$ cat config.mk
export PLATFORM = ihp-sg13g2
export DESIGN_NAME = mul_share_arbiter
export DESIGN_NICKNAME = d
export VERILOG_FILES = /design/src/rtl/mul_share_arbiter.sv
export SDC_FILE = /design/constraint.sdc
export NUM_CORES = 1
export LEC_CHECK = 0
export BUFFER_PORTS_ARGS = -buffer_cell sg13g2_buf_2
export CAP_MARGIN = 30
export CORE_AREA = 20 20 132 179
export CTS_CLUSTER_DIAMETER = 120
export DETAILED_ROUTE_END_ITERATION = 10
export DIE_AREA = 0 0 152 199
export PLACE_DENSITY = 0.65
export SLEW_MARGIN = 10
export SYNTH_ARGS = -nofsm -noshare
export SYNTH_HDL_FRONTEND = slang
export SYNTH_SLANG_ARGS = --single-unit
$ cat constraint.sdc
create_clock -name clk -period 1.55 [get_ports clk]
set_input_delay 0.31 -clock clk [delete_from_list [all_inputs] [get_ports clk]]
set_output_delay 0.31 -clock clk [all_outputs]
set_load 0.01 [all_outputs]
$ cat src/rtl/mul_share_arbiter.sv
// mul_share_arbiter: round-robin arbiter sharing one multiplier between two requesters
module mul_share_arbiter #(
    parameter int unsigned TIMEOUT_CYCLES = 255
) (
    input  logic        clk,
    input  logic        reset,
    input  logic        req0,
    input  logic        req1,
    input  logic [7:0]  a0,
    input  logic [7:0]  b0,
    input  logic [7:0]  a1,
    input  logic [7:0]  b1,
    output logic        gnt0,
    output logic        gnt1,
    output logic        done0,
    output logic        done1,
    output logic [15:0] prod0,
    output logic [15:0] prod1,
    output logic        timeout_err,
    output logic        busy,
    output logic        owner,
    output logic        mul_start,
    output logic [15:0] mul_ip_BA,
    input  logic [15:0] mul_op_prod,
    input  logic        mul_ready
);
    typedef enum logic [1:0] {IDLE = 2'd0, BUSY = 2'd1, RELEASE = 2'd2} state_t;

    state_t      state_q, state_d;
    logic        start_q, start_d;
    logic [15:0] ip_q, ip_d;
    logic [1:0]  gnt_q, gnt_d;
    logic [1:0]  done_q, done_d;
    logic        terr_q, terr_d;
    logic [15:0] prod0_q, prod0_d;
    logic [15:0] prod1_q, prod1_d;
    logic        owner_q, owner_d;
    logic        last_q, last_d;
    logic [15:0] cnt_q, cnt_d;
    logic        sel;

    // A lone request wins outright; a tie goes to whoever was not served last
    assign sel = (req0 & req1) ? ~last_q : req1;

    always_comb begin
        state_d = state_q;
        start_d = start_q;
        ip_d    = ip_q;
        gnt_d   = 2'b00;
        done_d  = 2'b00;
        terr_d  = 1'b0;
        prod0_d = prod0_q;
        prod1_d = prod1_q;
        owner_d = owner_q;
        last_d  = last_q;
        cnt_d   = cnt_q;
        case (state_q)
            IDLE: begin
                if (req0 | req1) begin
                    ip_d    = sel ? {b1, a1} : {b0, a0};
                    start_d = 1'b1;
                    gnt_d   = sel ? 2'b10 : 2'b01;
                    owner_d = sel;
                    cnt_d   = 16'd0;
                    state_d = BUSY;
                end
            end
            BUSY: begin
                if (mul_ready) begin
                    prod0_d = owner_q ? prod0_q : mul_op_prod;
                    prod1_d = owner_q ? mul_op_prod : prod1_q;
                    done_d  = owner_q ? 2'b10 : 2'b01;
                    start_d = 1'b0;
                    last_d  = owner_q;
                    state_d = RELEASE;
                end else if (cnt_q == 16'(TIMEOUT_CYCLES - 1)) begin
                    done_d  = owner_q ? 2'b10 : 2'b01;
                    terr_d  = 1'b1;
                    start_d = 1'b0;
                    last_d  = owner_q;
                    state_d = RELEASE;
                end else begin
                    cnt_d = cnt_q + 16'd1;
                end
            end
            RELEASE: state_d = mul_ready ? RELEASE : IDLE;
            default: begin
                start_d = 1'b0;
                state_d = IDLE;
            end
        endcase
    end

    always_ff @(posedge clk or negedge reset) begin
        if (!reset) begin
            state_q <= IDLE;
            start_q <= 1'b0;
            ip_q    <= 16'd0;
            gnt_q   <= 2'b00;
            done_q  <= 2'b00;
            terr_q  <= 1'b0;
            prod0_q <= 16'd0;
            prod1_q <= 16'd0;
            owner_q <= 1'b0;
            last_q  <= 1'b1;
            cnt_q   <= 16'd0;
        end else begin
            state_q <= state_d;
            start_q <= start_d;
            ip_q    <= ip_d;
            gnt_q   <= gnt_d;
            done_q  <= done_d;
            terr_q  <= terr_d;
            prod0_q <= prod0_d;
            prod1_q <= prod1_d;
            owner_q <= owner_d;
            last_q  <= last_d;
            cnt_q   <= cnt_d;
        end
    end

    assign gnt0        = gnt_q[0];
    assign gnt1        = gnt_q[1];
    assign done0       = done_q[0];
    assign done1       = done_q[1];
    assign timeout_err = terr_q;
    assign prod0       = prod0_q;
    assign prod1       = prod1_q;
    assign busy        = state_q != IDLE;
    assign owner       = owner_q;
    assign mul_start   = start_q;
    assign mul_ip_BA   = ip_q;
endmodule

* After elaboration in Yosys (flattened, before gate mapping)
Index checks and enable logic that the tools add are counted.
** Operators by class
- $add $sub $neg :: 1
- $mul :: 0
- Div/mod/pow operators :: 0
- Order comparisons :: 0
- Equal/unequal tests :: 7
- Shifts and indexed selects :: 0
- Muxes and demuxes :: 27
- Bitwise logic cells :: 5
- Reduce and logical (&&, ||, !) cells :: 11
** Operator list (count)
- 2-to-1 mux 16 bit :: 4
- one-hot mux 16 bit (2 select lines) :: 1
- 2-to-1 mux 2 bit :: 11
- adder 16 x 1 -> 16 bit, second input constant :: 1
- equality test 16 x 8 -> 1 bit, second input constant :: 1
- 2-to-1 mux 1 bit :: 9
- AND reduction 3 bit :: 3
- != test 2 bit, second input constant :: 3
- one-hot mux 2 bit (3 select lines) :: 1
- AND reduction 2 bit :: 3
- nonzero test 2 bit :: 3
- AND reduction 4 bit :: 1
- != test 3 bit, second input constant :: 1
- inverter 1 bit :: 3
- one-hot mux 1 bit (3 select lines) :: 1
- equality test 2 x 1 -> 1 bit, second input constant :: 1
- equality test 2 bit, second input constant :: 1
- logical NOT 2 bit :: 1
- bitwise AND 1 bit :: 1
- OR 1 bit :: 1
** Word-level totals
- Register bits :: 74
- Bits in latches :: 0
- Memory bits (writable) :: 0
- Bits in read-only memories :: 0
- Input bits :: 53
- Output and inout port bits :: 56
- Logic and storage cells :: 62
- Memories kept :: 0

* Depth between registers and ports, before layout
Gate-level depths: netlist of the first run.
- Depth in word-level cells :: 5
- Mapped depth :: 7
- Gate-level depth less buffers :: 5

* Worst setup path after synthesis of the first run
OpenSTA, ideal clock, no wires.
- Path kind :: input-to-reg
- From :: in mul_ready
- To :: reg prod0_q[10] (netlist: prod0[10])
- Data arrival time :: 0.960 ns
- Setup slack :: 0.468 ns
- Cell stages on the path :: 4
- Buffers on the path :: 1
- Path through :: inv_1 > nor3_2 > buf_8 > mux2_1
** Between the ends
- Cells in the longest elaborated chain, start to end :: 1
** Ends and longest elaborated chain
- start: declaration :: line 25 : input logic mul_ready
- AND reduction 3 bit (no source line)
- end signal: assignment :: line 114 : prod0_q <= prod0_d;
- end: declaration :: line 35 : logic [15:0] prod0_q, prod0_d;
Every way passes these cells.
A chain may end at the register's enable or synchronous reset.

* Final worst setup path of the first run
- From :: reg cnt_q[4]
- To :: reg cnt_q[14]
** Between the ends
- Cells in the longest elaborated chain, start to end :: 4
- Elaborated cells between the ends (all ways) :: 7
- Classes of those cells :: add/sub (1); eq/ne (2); mux (3); reduce/logical (1)
** Ends and longest elaborated chain
- start: declaration :: line 39 : logic [15:0] cnt_q, cnt_d;
- start signal: assignment :: line 118 : cnt_q <= cnt_d;
- adder 16 x 1 -> 16 bit :: line 83 : cnt_d = cnt_q + 16'd1;
- 2-to-1 mux 16 bit :: line 76 : end else if (cnt_q == 16'(TIMEOUT_CYCLES - 1)) begin
- 2-to-1 mux 16 bit :: line 69 : if (mul_ready) begin
- one-hot mux 16 bit (2 select lines) :: line 57 : case (state_q)
Parallel ways exist; a longest one is shown, timed or not. The select of a mux whose other input is x is not followed.

==> impl_metrics.toml, run 1 <==
[run]
drv_cap = 0

[sta]
fin_crit_sh_pct = 83.85
max_clock_freq_mhz = 769.4
hold_ws_ns = 0.1807
drv_slew = 0
max-slew-margin-rel_pct = 84.00
finalSetupTns_ns = 0
setup_viol = 0
worst_slew_pin_slew_ns = 0.4012
rsz0062_at_grt = "false"
final-hold-violation-count = 0
fin_crit_ns = 1.300
fin_skew_ns = 0.006479
drv_fanout = 1

[setup_path]
worstSetupStartpoint = "cnt_q[4]$_DFFE_PN0P_"
start_kind = "flip-flop"
path_class = "reg -> reg"
r2r-start = "cnt_q[4]$_DFFE_PN0P_"
endpoint_kind = "flip-flop"
required_ns = 1.72
cp.arrival_ns = 1.47
path_max_fanout = 7

[detailed_routing]
drt_iter0_markers = 72
drtAntennaViolNets = 0
drt-pass1-iter-count = 4
wl_per_cell_um = 29.08
finalWirelength_um = 12210
drc = 0
vias_per_cell = 5.817
via_count = 2443

[pwr]
switching_share_pct = 21.90
p_per_area_nw_per_um2 = 995.9
p_switching_w = 0.001704
comb_power_share_pct = 22.5
ir_drop_mv = 7.112
clkPwrFrac_pct = 28.1
p_leak_nw = 651.1
p_seq_share_pct = 49.5
p_int_w = 0.006076

[grt]
grt_antenna_before_repair = 0
grt_pass1_wl_um = 18960
grt_overflow_total = 0
grt_max_degree = 17
grt_pass1_vias = 2707
grt_usage_pct = 5.749

[floorplan]
dieArea_um2 = 30250
rows = 41
tapCellCount = 0
die_h_um = 199
core-area_um2 = 17330
start_util_pct = 34.40
die_w_um = 152
io_pins = 109

[layout]
layout.cells.non_filler = 420
syn2layout_area_growth_pct = 31.04
num_antenna_cells = 0
layout-drive-gt1-share_pct = 34.52
final_area_um2 = 7813
nFillCells = 1012
finalNetCount = 469

[placed_design]
globalplace.congestion = 0.5743
dpl_cell_area_um2 = 7031
io_buffers = 108
hpwl_um = 9812
place_inst = 397

[clock_tree]
cts_tree = "done"
clkLatencyLatePin_ns = 0.29
postCtsHoldBufs = 0
path_clk_slew_ns = 0.03
cts_root_buffer = "buf_8"
htree_levels = 4
clockBufferDepth = 2
cts_buffers = 17
post_cts_resize_count = 0
cts.sinks = 74
post-cts-setup-buffer-count = 0

[yosys]
yosysUniqueCellTypes = 31
ys_seq_area_share_pct = 60.81
synth.area.top_cells = "dfrbpq_1 (61%), mux2_1 (13%), nand3_1 (2.9%), nand2_1 (2.7%), mux2_2 (2.3%)"
synth_warnings = 1
ys.flop_type = "dfrbpq_1"
synth_nets = 324
syn_area_um2 = 5962
synth_commonest_cells = "dfrbpq_1 (74), mux2_1 (44), nand2_1 (22)"
syn_inst = 271
avgSynthCellArea_um2 = 22.00
ys_ff_latch = 74
yosysTopAreaCell = "dfrbpq_1"
yosysMostFrequentCell = "dfrbpq_1"
synth_top_cell_area_share_pct = 60.81

[status]
violations = "max-fanout violations"
status = "complete, but fails checks"

[hold_path]
hold_path.class = "in -> reg"
worst_hold_startpoint = "a0[6]"
-- worst max-delay path, stage by stage, from the launching register on --
cell and delay (ns):
dfrbpq_1 0.22, and3_1 0.18, nand4_1 0.37, nor3_1 0.22, mux2_1 0.20
-- routing by layer --
layer	GRT usage, %	vias up	wire length, µm
Metal5	0	-	0
Metal4	0	0	166
Metal3	8.892	25	5411
Metal2	14.86	1100	6635
Metal1	-	1318	-
-- path summary, 6_finish.rpt --
path | end | slack, ns | depth (start not counted)
worst min register to register | cnt_q[6]$_DFFE_PN0P_ | 0.31 | 1
worst min-delay path | mul_ip_BA[6]$_DFFE_PN0P_ | 0.18 | 3
max in group asynchronous | mul_ip_BA[8]$_DFFE_PN0P_ | 0.90 | 3
worst max register to register | cnt_q[14]$_DFFE_PN0P_ | 0.25 | 4
worst max-delay path | cnt_q[14]$_DFFE_PN0P_ | 0.25 | 4
min in group asynchronous | cnt_q[6]$_DFFE_PN0P_ | 0.21 | 1
-- sequential cells by signal, indices dropped and copies added (netlist names) --
register / cells
done_q: 2
state_q: 2
mul_start: 1
timeout_err: 1
gnt_q: 2
cnt_q: 16
mul_ip_BA: 16
owner: 1
prod1: 16
last_q: 1
prod0: 16
-- power by group through the flow --
stage	Clock (W)	Combinational, W	Sequential (W)
detailed placement	0	0.00178	0.00387
global route	0.00230	0.00191	0.00392
global placement	0	0.00174	0.00386
floorplan	0	0.000856	0.00396
CTS	0.00223	0.00178	0.00386
finish	0.00218	0.00175	0.00385
-- cells by family (layout without fill, tap and decap cells) --
group,Yosys count,count (layout),share of synthesized area (%)
simple gates,99,99,15.34
mux,51,51,15.73
flops,74,74,60.81
buf+inv,21,170,3.317
compound gates,23,23,4.071
xor+xnor,3,3,0.7304
-- cell usage in the layout, fill, tap and decap left out, drive strengths merged --
master,n
xor2,3
a22oi,12
inv,14
dfrbpq,74
nand3,19
mux2,51
a21oi,3
a21o,2
and4,2
buf,156
nand2,22
and3,5
nand3b,2
and2,10
nand4,6
nor4,3
nor2,17
nor2b,3
nand2b,3
o21ai,5
nor3,7
a221oi,1
-- per-stage QoR --
| step | total power, W | utilization, % | worst slack, ns |
|---|---|---|---|
| floorplan | 0.004813 | - | 0.4683 |
| global placement | 0.005608 | 40.56 | 0.2512 |
| detailed placement | 0.005653 | 40.56 | 0.2365 |
| CTS | 0.007874 | 45.07 | 0.2590 |
| global route | 0.008124 | 45.07 | 0.1342 |
| finish | 0.007781 | 45.07 | 0.2504 |
-- area by class of cell --
cell class	count	area, µm²	share of cell area, %
sequential	74	3625	46.40
multi-input combinational	176	2139	27.38
timing repair buffer	139	1223	15.65
clock buffer	17	749.3	9.591
inverter	8	43.55	0.5574
clock inverter	6	32.66	0.4180
(Power assumes the default switching activity.)
==> run 2: changes to the inputs <==
==> constraint.sdc (replaced) <==
create_clock -name clk -period 1.3 [get_ports clk]
set_input_delay 0.26 -clock clk [delete_from_list [all_inputs] [get_ports clk]]
set_output_delay 0.26 -clock clk [all_outputs]
set_load 0.01 [all_outputs]
==> run 2 against run 1 <==
The run still ends with max-fanout violations unresolved. Design area rose by 0.74%. Clock power is 19% higher. Worst hold slack worse by 0.059 ns. Fmax rose by 12%. Global-route usage decreased by 0.096 points. Power increased by 19%. Register-to-register slack worse by 0.11 ns. Largest cell class unchanged. Largest power group unchanged.
==> impl_metrics.toml, run 2 (synthesis gave the netlist of run 1 again) <==
[grt]
grt_usage_pct = 5.654
grt_overflow_total = 0
grt_antenna_before_repair = 0
grt_pass1_vias = 2708
grt_pass1_wl_um = 18710
grt_max_degree = 17

[detailed_routing]
wl_per_cell_um = 28.82
vias_per_cell = 5.904
drt-pass1-iter-count = 4
drt_iter0_markers = 92
drtAntennaViolNets = 0
finalWirelength_um = 12250
drc = 0
via_count = 2509

[setup_path]
endpoint_kind = "flip-flop"
start_kind = "flip-flop"
path_max_fanout = 7
crit_family = "simple AND/OR/NAND/NOR gates"
critPathBufInv = 1
crit_path_top_delay_cell = "dfrbpq_1"
cp_cell_sequence = "nor2b_2, buf_1, and3_1, nand3_1, mux2_1"
required_ns = 1.47
cp.arrival_ns = 1.33
path_class = "reg -> reg"
max_stage_delay_ns = 0.23

[clock_tree]
htree_levels = 4
cts_tree = "done"
cts.sinks = 74
cts_root_buffer = "buf_8"
path_clk_slew_ns = 0.03
post-cts-setup-buffer-count = 0
postCtsHoldBufs = 0
clockBufferDepth = 2
clkLatencyLatePin_ns = 0.30
post_cts_resize_count = 0
cts_buffers = 17

[floorplan]
dieArea_um2 = 30250
rows = 41
start_util_pct = 34.40
core-area_um2 = 17330
io_pins = 109
tapCellCount = 0
die_h_um = 199
die_w_um = 152

[pwr]
ir_drop_mv = 8.677
p_leak_nw = 649.7
p_per_area_nw_per_um2 = 1181

[run]
drv_cap = 0

[placed_design]
preCtsSetupSlack_ns = 0.1644
place_inst = 402
hpwl_um = 9707
globalplace.congestion = 0.5846
io_buffers = 108

[sta]
worst_slew_pin_slew_ns = 0.3195
finalSetupTns_ns = 0
max-slew-margin-rel_pct = 87.26
fin_crit_ns = 1.161
worst_slack_ns = 0.1388
drv_slew = 0
setup_viol = 0
final-hold-violation-count = 0
fin_skew_ns = 0.01969
drv_fanout = 1
max_clock_freq_mhz = 861.2
fin_crit_sh_pct = 89.32
rsz0062_at_grt = "false"

[layout]
layout.cells.non_filler = 425
final_common_cell = "buf_2"
syn2layout_area_growth_pct = 32.01
finalNetCount = 474
num_antenna_cells = 0
layout_common_cells = "buf_2 (117), dfrbpq_1 (74), mux2_1 (44)"
layout-drive-gt1-share_pct = 35.06

[status]
violations = "max-fanout violations"
status = "complete, but fails checks"

[hold_path]
hold_path.class = "in -> reg"
==> run 2: cell types whose count changed in the layout (fill, tap and decap cells not counted) <==
cell	delta
buf_2	+3
buf_1	+1
buf_8	+1
==> run 2: worst reg2reg max path, delay by kind of cell, from the launching register on <==
family                 cells  stage delay [ns]
and+or+nand+nor            3             0.46
DFF                        1             0.23
buffers and inverters      1             0.19
muxes                      1             0.15
==> run 2: per-layer routing <==
metal   global-route usage [%]  vias to the layer above  share of wire, %  wire length [µm]
Metal5                       0                        -                 0                 0
Metal2                   14.57                     1144                53              6508
Metal4                       0                        0               2.0               239
Metal1                       -                     1323                 -                 -
Metal3                   8.778                       42                45              5500
==> run 2: through the flow <==
| step | power, W | area, µm² | hold WS [ns] | util, % |
|---|---|---|---|---|
| final | 0.009297 | 7871 | 0.1219 | 45.41 |
| after global routing | 0.009714 | 7871 | 0.07710 | 45.41 |
| after CTS | 0.009404 | 7871 | 0.1199 | 45.41 |
| after detailed placement | 0.006761 | 7089 | 0.2943 | 40.90 |
| after global placement | 0.006725 | 7082 | 0.2950 | 40.86 |
| after floorplan | 0.005738 | 5962 | 0.2685 | - |
==> run 2: layout make-up <==
class	instances	area [µm²]
clock buffers	17	749.3
fillers	1024	9462
repair buffers	144	1281
flip-flops and latches	74	3625
inverters	8	43.55
clock inverters	6	32.66
multi-input cells	176	2139
==> run 2: final timing paths <==
kind | start | to | slack (ns) | cells past startpoint
setup / recovery | state_q[0]$_DFFE_PN0P_ | cnt_q[8]$_DFFE_PN0P_ | 0.14 | 5
hold / removal | a0[4] | mul_ip_BA[4]$_DFFE_PN0P_ | 0.12 | 3
setup reg to reg | state_q[0]$_DFFE_PN0P_ | cnt_q[8]$_DFFE_PN0P_ | 0.14 | 5
hold reg to reg | cnt_q[6]$_DFFE_PN0P_ | cnt_q[6]$_DFFE_PN0P_ | 0.30 | 1
max in group asynchronous | reset | prod0[6]$_DFFE_PN0P_ | 0.54 | 4
min in group asynchronous | reset | cnt_q[1]$_DFFE_PN0P_ | 0.21 | 1
==> run 2: where the power goes <==
part | total (W) | switching, W | internal [W]
Clock | 0.00260 | 0.000745 | 0.00185
Combinational | 0.00211 | 0.000982 | 0.00113
Sequential | 0.00459 | 0.000310 | 0.00428
Total | 0.00930 | 0.00204 | 0.00726
==> run 3: changes to the inputs <==
--- a/config.mk
+++ b/config.mk
@@ -7,11 +7,12 @@
 export LEC_CHECK = 0
 export BUFFER_PORTS_ARGS = -buffer_cell sg13g2_buf_2
 export CAP_MARGIN = 30
-export CORE_AREA = 20 20 132 179
+export CORE_AREA = 20 20 167 141
 export CTS_CLUSTER_DIAMETER = 120
 export DETAILED_ROUTE_END_ITERATION = 10
-export DIE_AREA = 0 0 152 199
-export PLACE_DENSITY = 0.65
+export DIE_AREA = 0 0 187 161
+export PLACE_DENSITY = 0.66
+export RECOVER_POWER = 100
 export SLEW_MARGIN = 10
 export SYNTH_ARGS = -nofsm -noshare
 export SYNTH_HDL_FRONTEND = slang
==> run 3 against run 2 <==
Core utilization about the same. The flow still finishes with violations (max-fanout violations). Fmax shrank 2.4%. Flip-flop and latch count did not move. Cell count rose by 0.94%. Design area down 1.1%. Register-to-register slack worse by 0.03 ns. Critical path depth is 1 higher.
==> impl_metrics.toml, run 3 (synthesis gave the netlist of run 1 again) <==
[status]
status = "complete, but fails checks"
violations = "max-fanout violations"

[placed_design]
hpwl_um = 9966
io_buffers = 108
globalplace.congestion = 0.5652

[pwr]
ir_drop_mv = 7.034
p_switching_w = 0.002032
p_leak_nw = 635.2
comb_power_share_pct = 21.4
p_seq_share_pct = 50.0
p_per_area_nw_per_um2 = 1176
p_int_w = 0.007121
switching_share_pct = 22.20
clkPwrFrac_pct = 28.5

[layout]
finalNetCount = 478
syn2layout_area_growth_pct = 30.52
num_antenna_cells = 0
layout_common_cells = "buf_1 (91), dfrbpq_1 (74), buf_2 (54)"
post-route-util_pct = 45.36
nFillCells = 1025
final_common_cell = "buf_1"
layout-drive-gt1-share_pct = 19.58

[grt]
grt_overflow_total = 0
grt_max_degree = 17
metal4_usage_pct = 0
grt_usage_pct = 5.796
grt_use_metal3_pct = 10.14
use_metal2_pct = 13.31
grt_pass1_wl_um = 19350
grt_antenna_before_repair = 0
grt_pass1_vias = 2789
grt.busiest_layer = "Metal2"

[clock_tree]
clkLatencyLatePin_ns = 0.29
post_cts_resize_count = 0
cts_root_buffer = "buf_8"
cts.sinks = 74
cts_buffers = 17
cts_tree = "done"
post-cts-setup-buffer-count = 0
htree_levels = 4
path_clk_slew_ns = 0.03
clockBufferDepth = 2
postCtsHoldBufs = 0

[detailed_routing]
wl_per_cell_um = 28.90
drc = 0
drt-pass1-iter-count = 4
drtAntennaViolNets = 0
metal2Wirelength_um = 6154
vias_per_cell = 5.888
via_count = 2526
drt_iter0_markers = 81
metal4_length_um = 201
route.metal3.wl_um = 6040
finalWirelength_um = 12400

[sta]
drv_fanout = 1
fin_crit_ns = 1.190
final-hold-violation-count = 0
fin_skew_ns = 0.003090
max_clock_freq_mhz = 840.7
rsz0062_at_grt = "false"
finalSetupTns_ns = 0
worst_slew_pin_slew_ns = 0.3236
max-slew-margin-rel_pct = 87.09
drv_slew = 0
setup_viol = 0
fin_crit_sh_pct = 91.50

[floorplan]
die_h_um = 161
start_util_pct = 34.75
tapCellCount = 0
dieArea_um2 = 30110
die_w_um = 187
core-area_um2 = 17160
io_pins = 109
rows = 31

[setup_path]
start_kind = "flip-flop"
endpoint_kind = "flip-flop"
path_class = "reg -> reg"
cp.arrival_ns = 1.36
path_max_fanout = 6
required_ns = 1.47

[run]
drv_cap = 0

[hold_path]
hold_path.class = "in -> reg"
[run 3: per-stage QoR]
stage	worst slack, ns	cells	hold WS [ns]	power (W)	instance area (µm²)
3_5_place_dp	0.1335	406	0.2933	0.006851	7212
5_1_grt	0.01916	429	0.1243	0.009606	7782
4_1_cts	0.1430	429	0.1196	0.009497	7994
3_3_place_gp	0.1577	406	0.2893	0.006795	7212
6_report	0.1105	429	0.1344	0.009154	7782
2_1_floorplan	0.2580	271	0.2685	0.005738	5962
[run 3: power groups by stage]
stage	Sequential (W)	Clock, W	Combinational, W
after floorplan	0.00472	0	0.00102
after global placement	0.00462	0	0.00217
after detailed placement	0.00463	0	0.00222
after CTS	0.00461	0.00266	0.00222
after global routing	0.00467	0.00276	0.00218
final	0.00458	0.00261	0.00196
[run 3: final cells by class]
cell class	instances	area [µm²]	area share, %
flip-flops and latches	74	3625	46.58
clock inverters	6	32.66	0.4197
inverters	8	43.55	0.5596
repair buffers	148	1212	15.57
multi-input cells	176	2119	27.23
clock buffers	17	749.3	9.629
[run 3: worst paths after layout]
check / start / endpoint / slack [ns] / depth (start not counted)
max reg2reg: state_q[0]$_DFFE_PN0P_ / cnt_q[8]$_DFFE_PN0P_ / 0.11 / 6
max in group asynchronous: reset / mul_ip_BA[1]$_DFFE_PN0P_ / 0.39 / 4
max: state_q[0]$_DFFE_PN0P_ / cnt_q[8]$_DFFE_PN0P_ / 0.11 / 6
min: b0[4] / mul_ip_BA[12]$_DFFE_PN0P_ / 0.13 / 3
min reg2reg: cnt_q[6]$_DFFE_PN0P_ / cnt_q[6]$_DFFE_PN0P_ / 0.30 / 1
min in group asynchronous: reset / cnt_q[10]$_DFFE_PN0P_ / 0.25 / 1
[run 3: routing by layer]
metal   part of all wire [%]  vias to the layer above
Metal3                    49                       32
Metal2                    50                     1163
Metal1                     -                     1331
Metal5                     0                        -
Metal4                   1.6                        0
[run 3: critical path, cell delays in order (launching register included)]
cell and delay [ns]:
dfrbpq_1 0.21, nor2b_1 0.17, buf_1 0.16, buf_1 0.13, and3_1 0.15, nand3_1 0.10
mux2_1 0.15
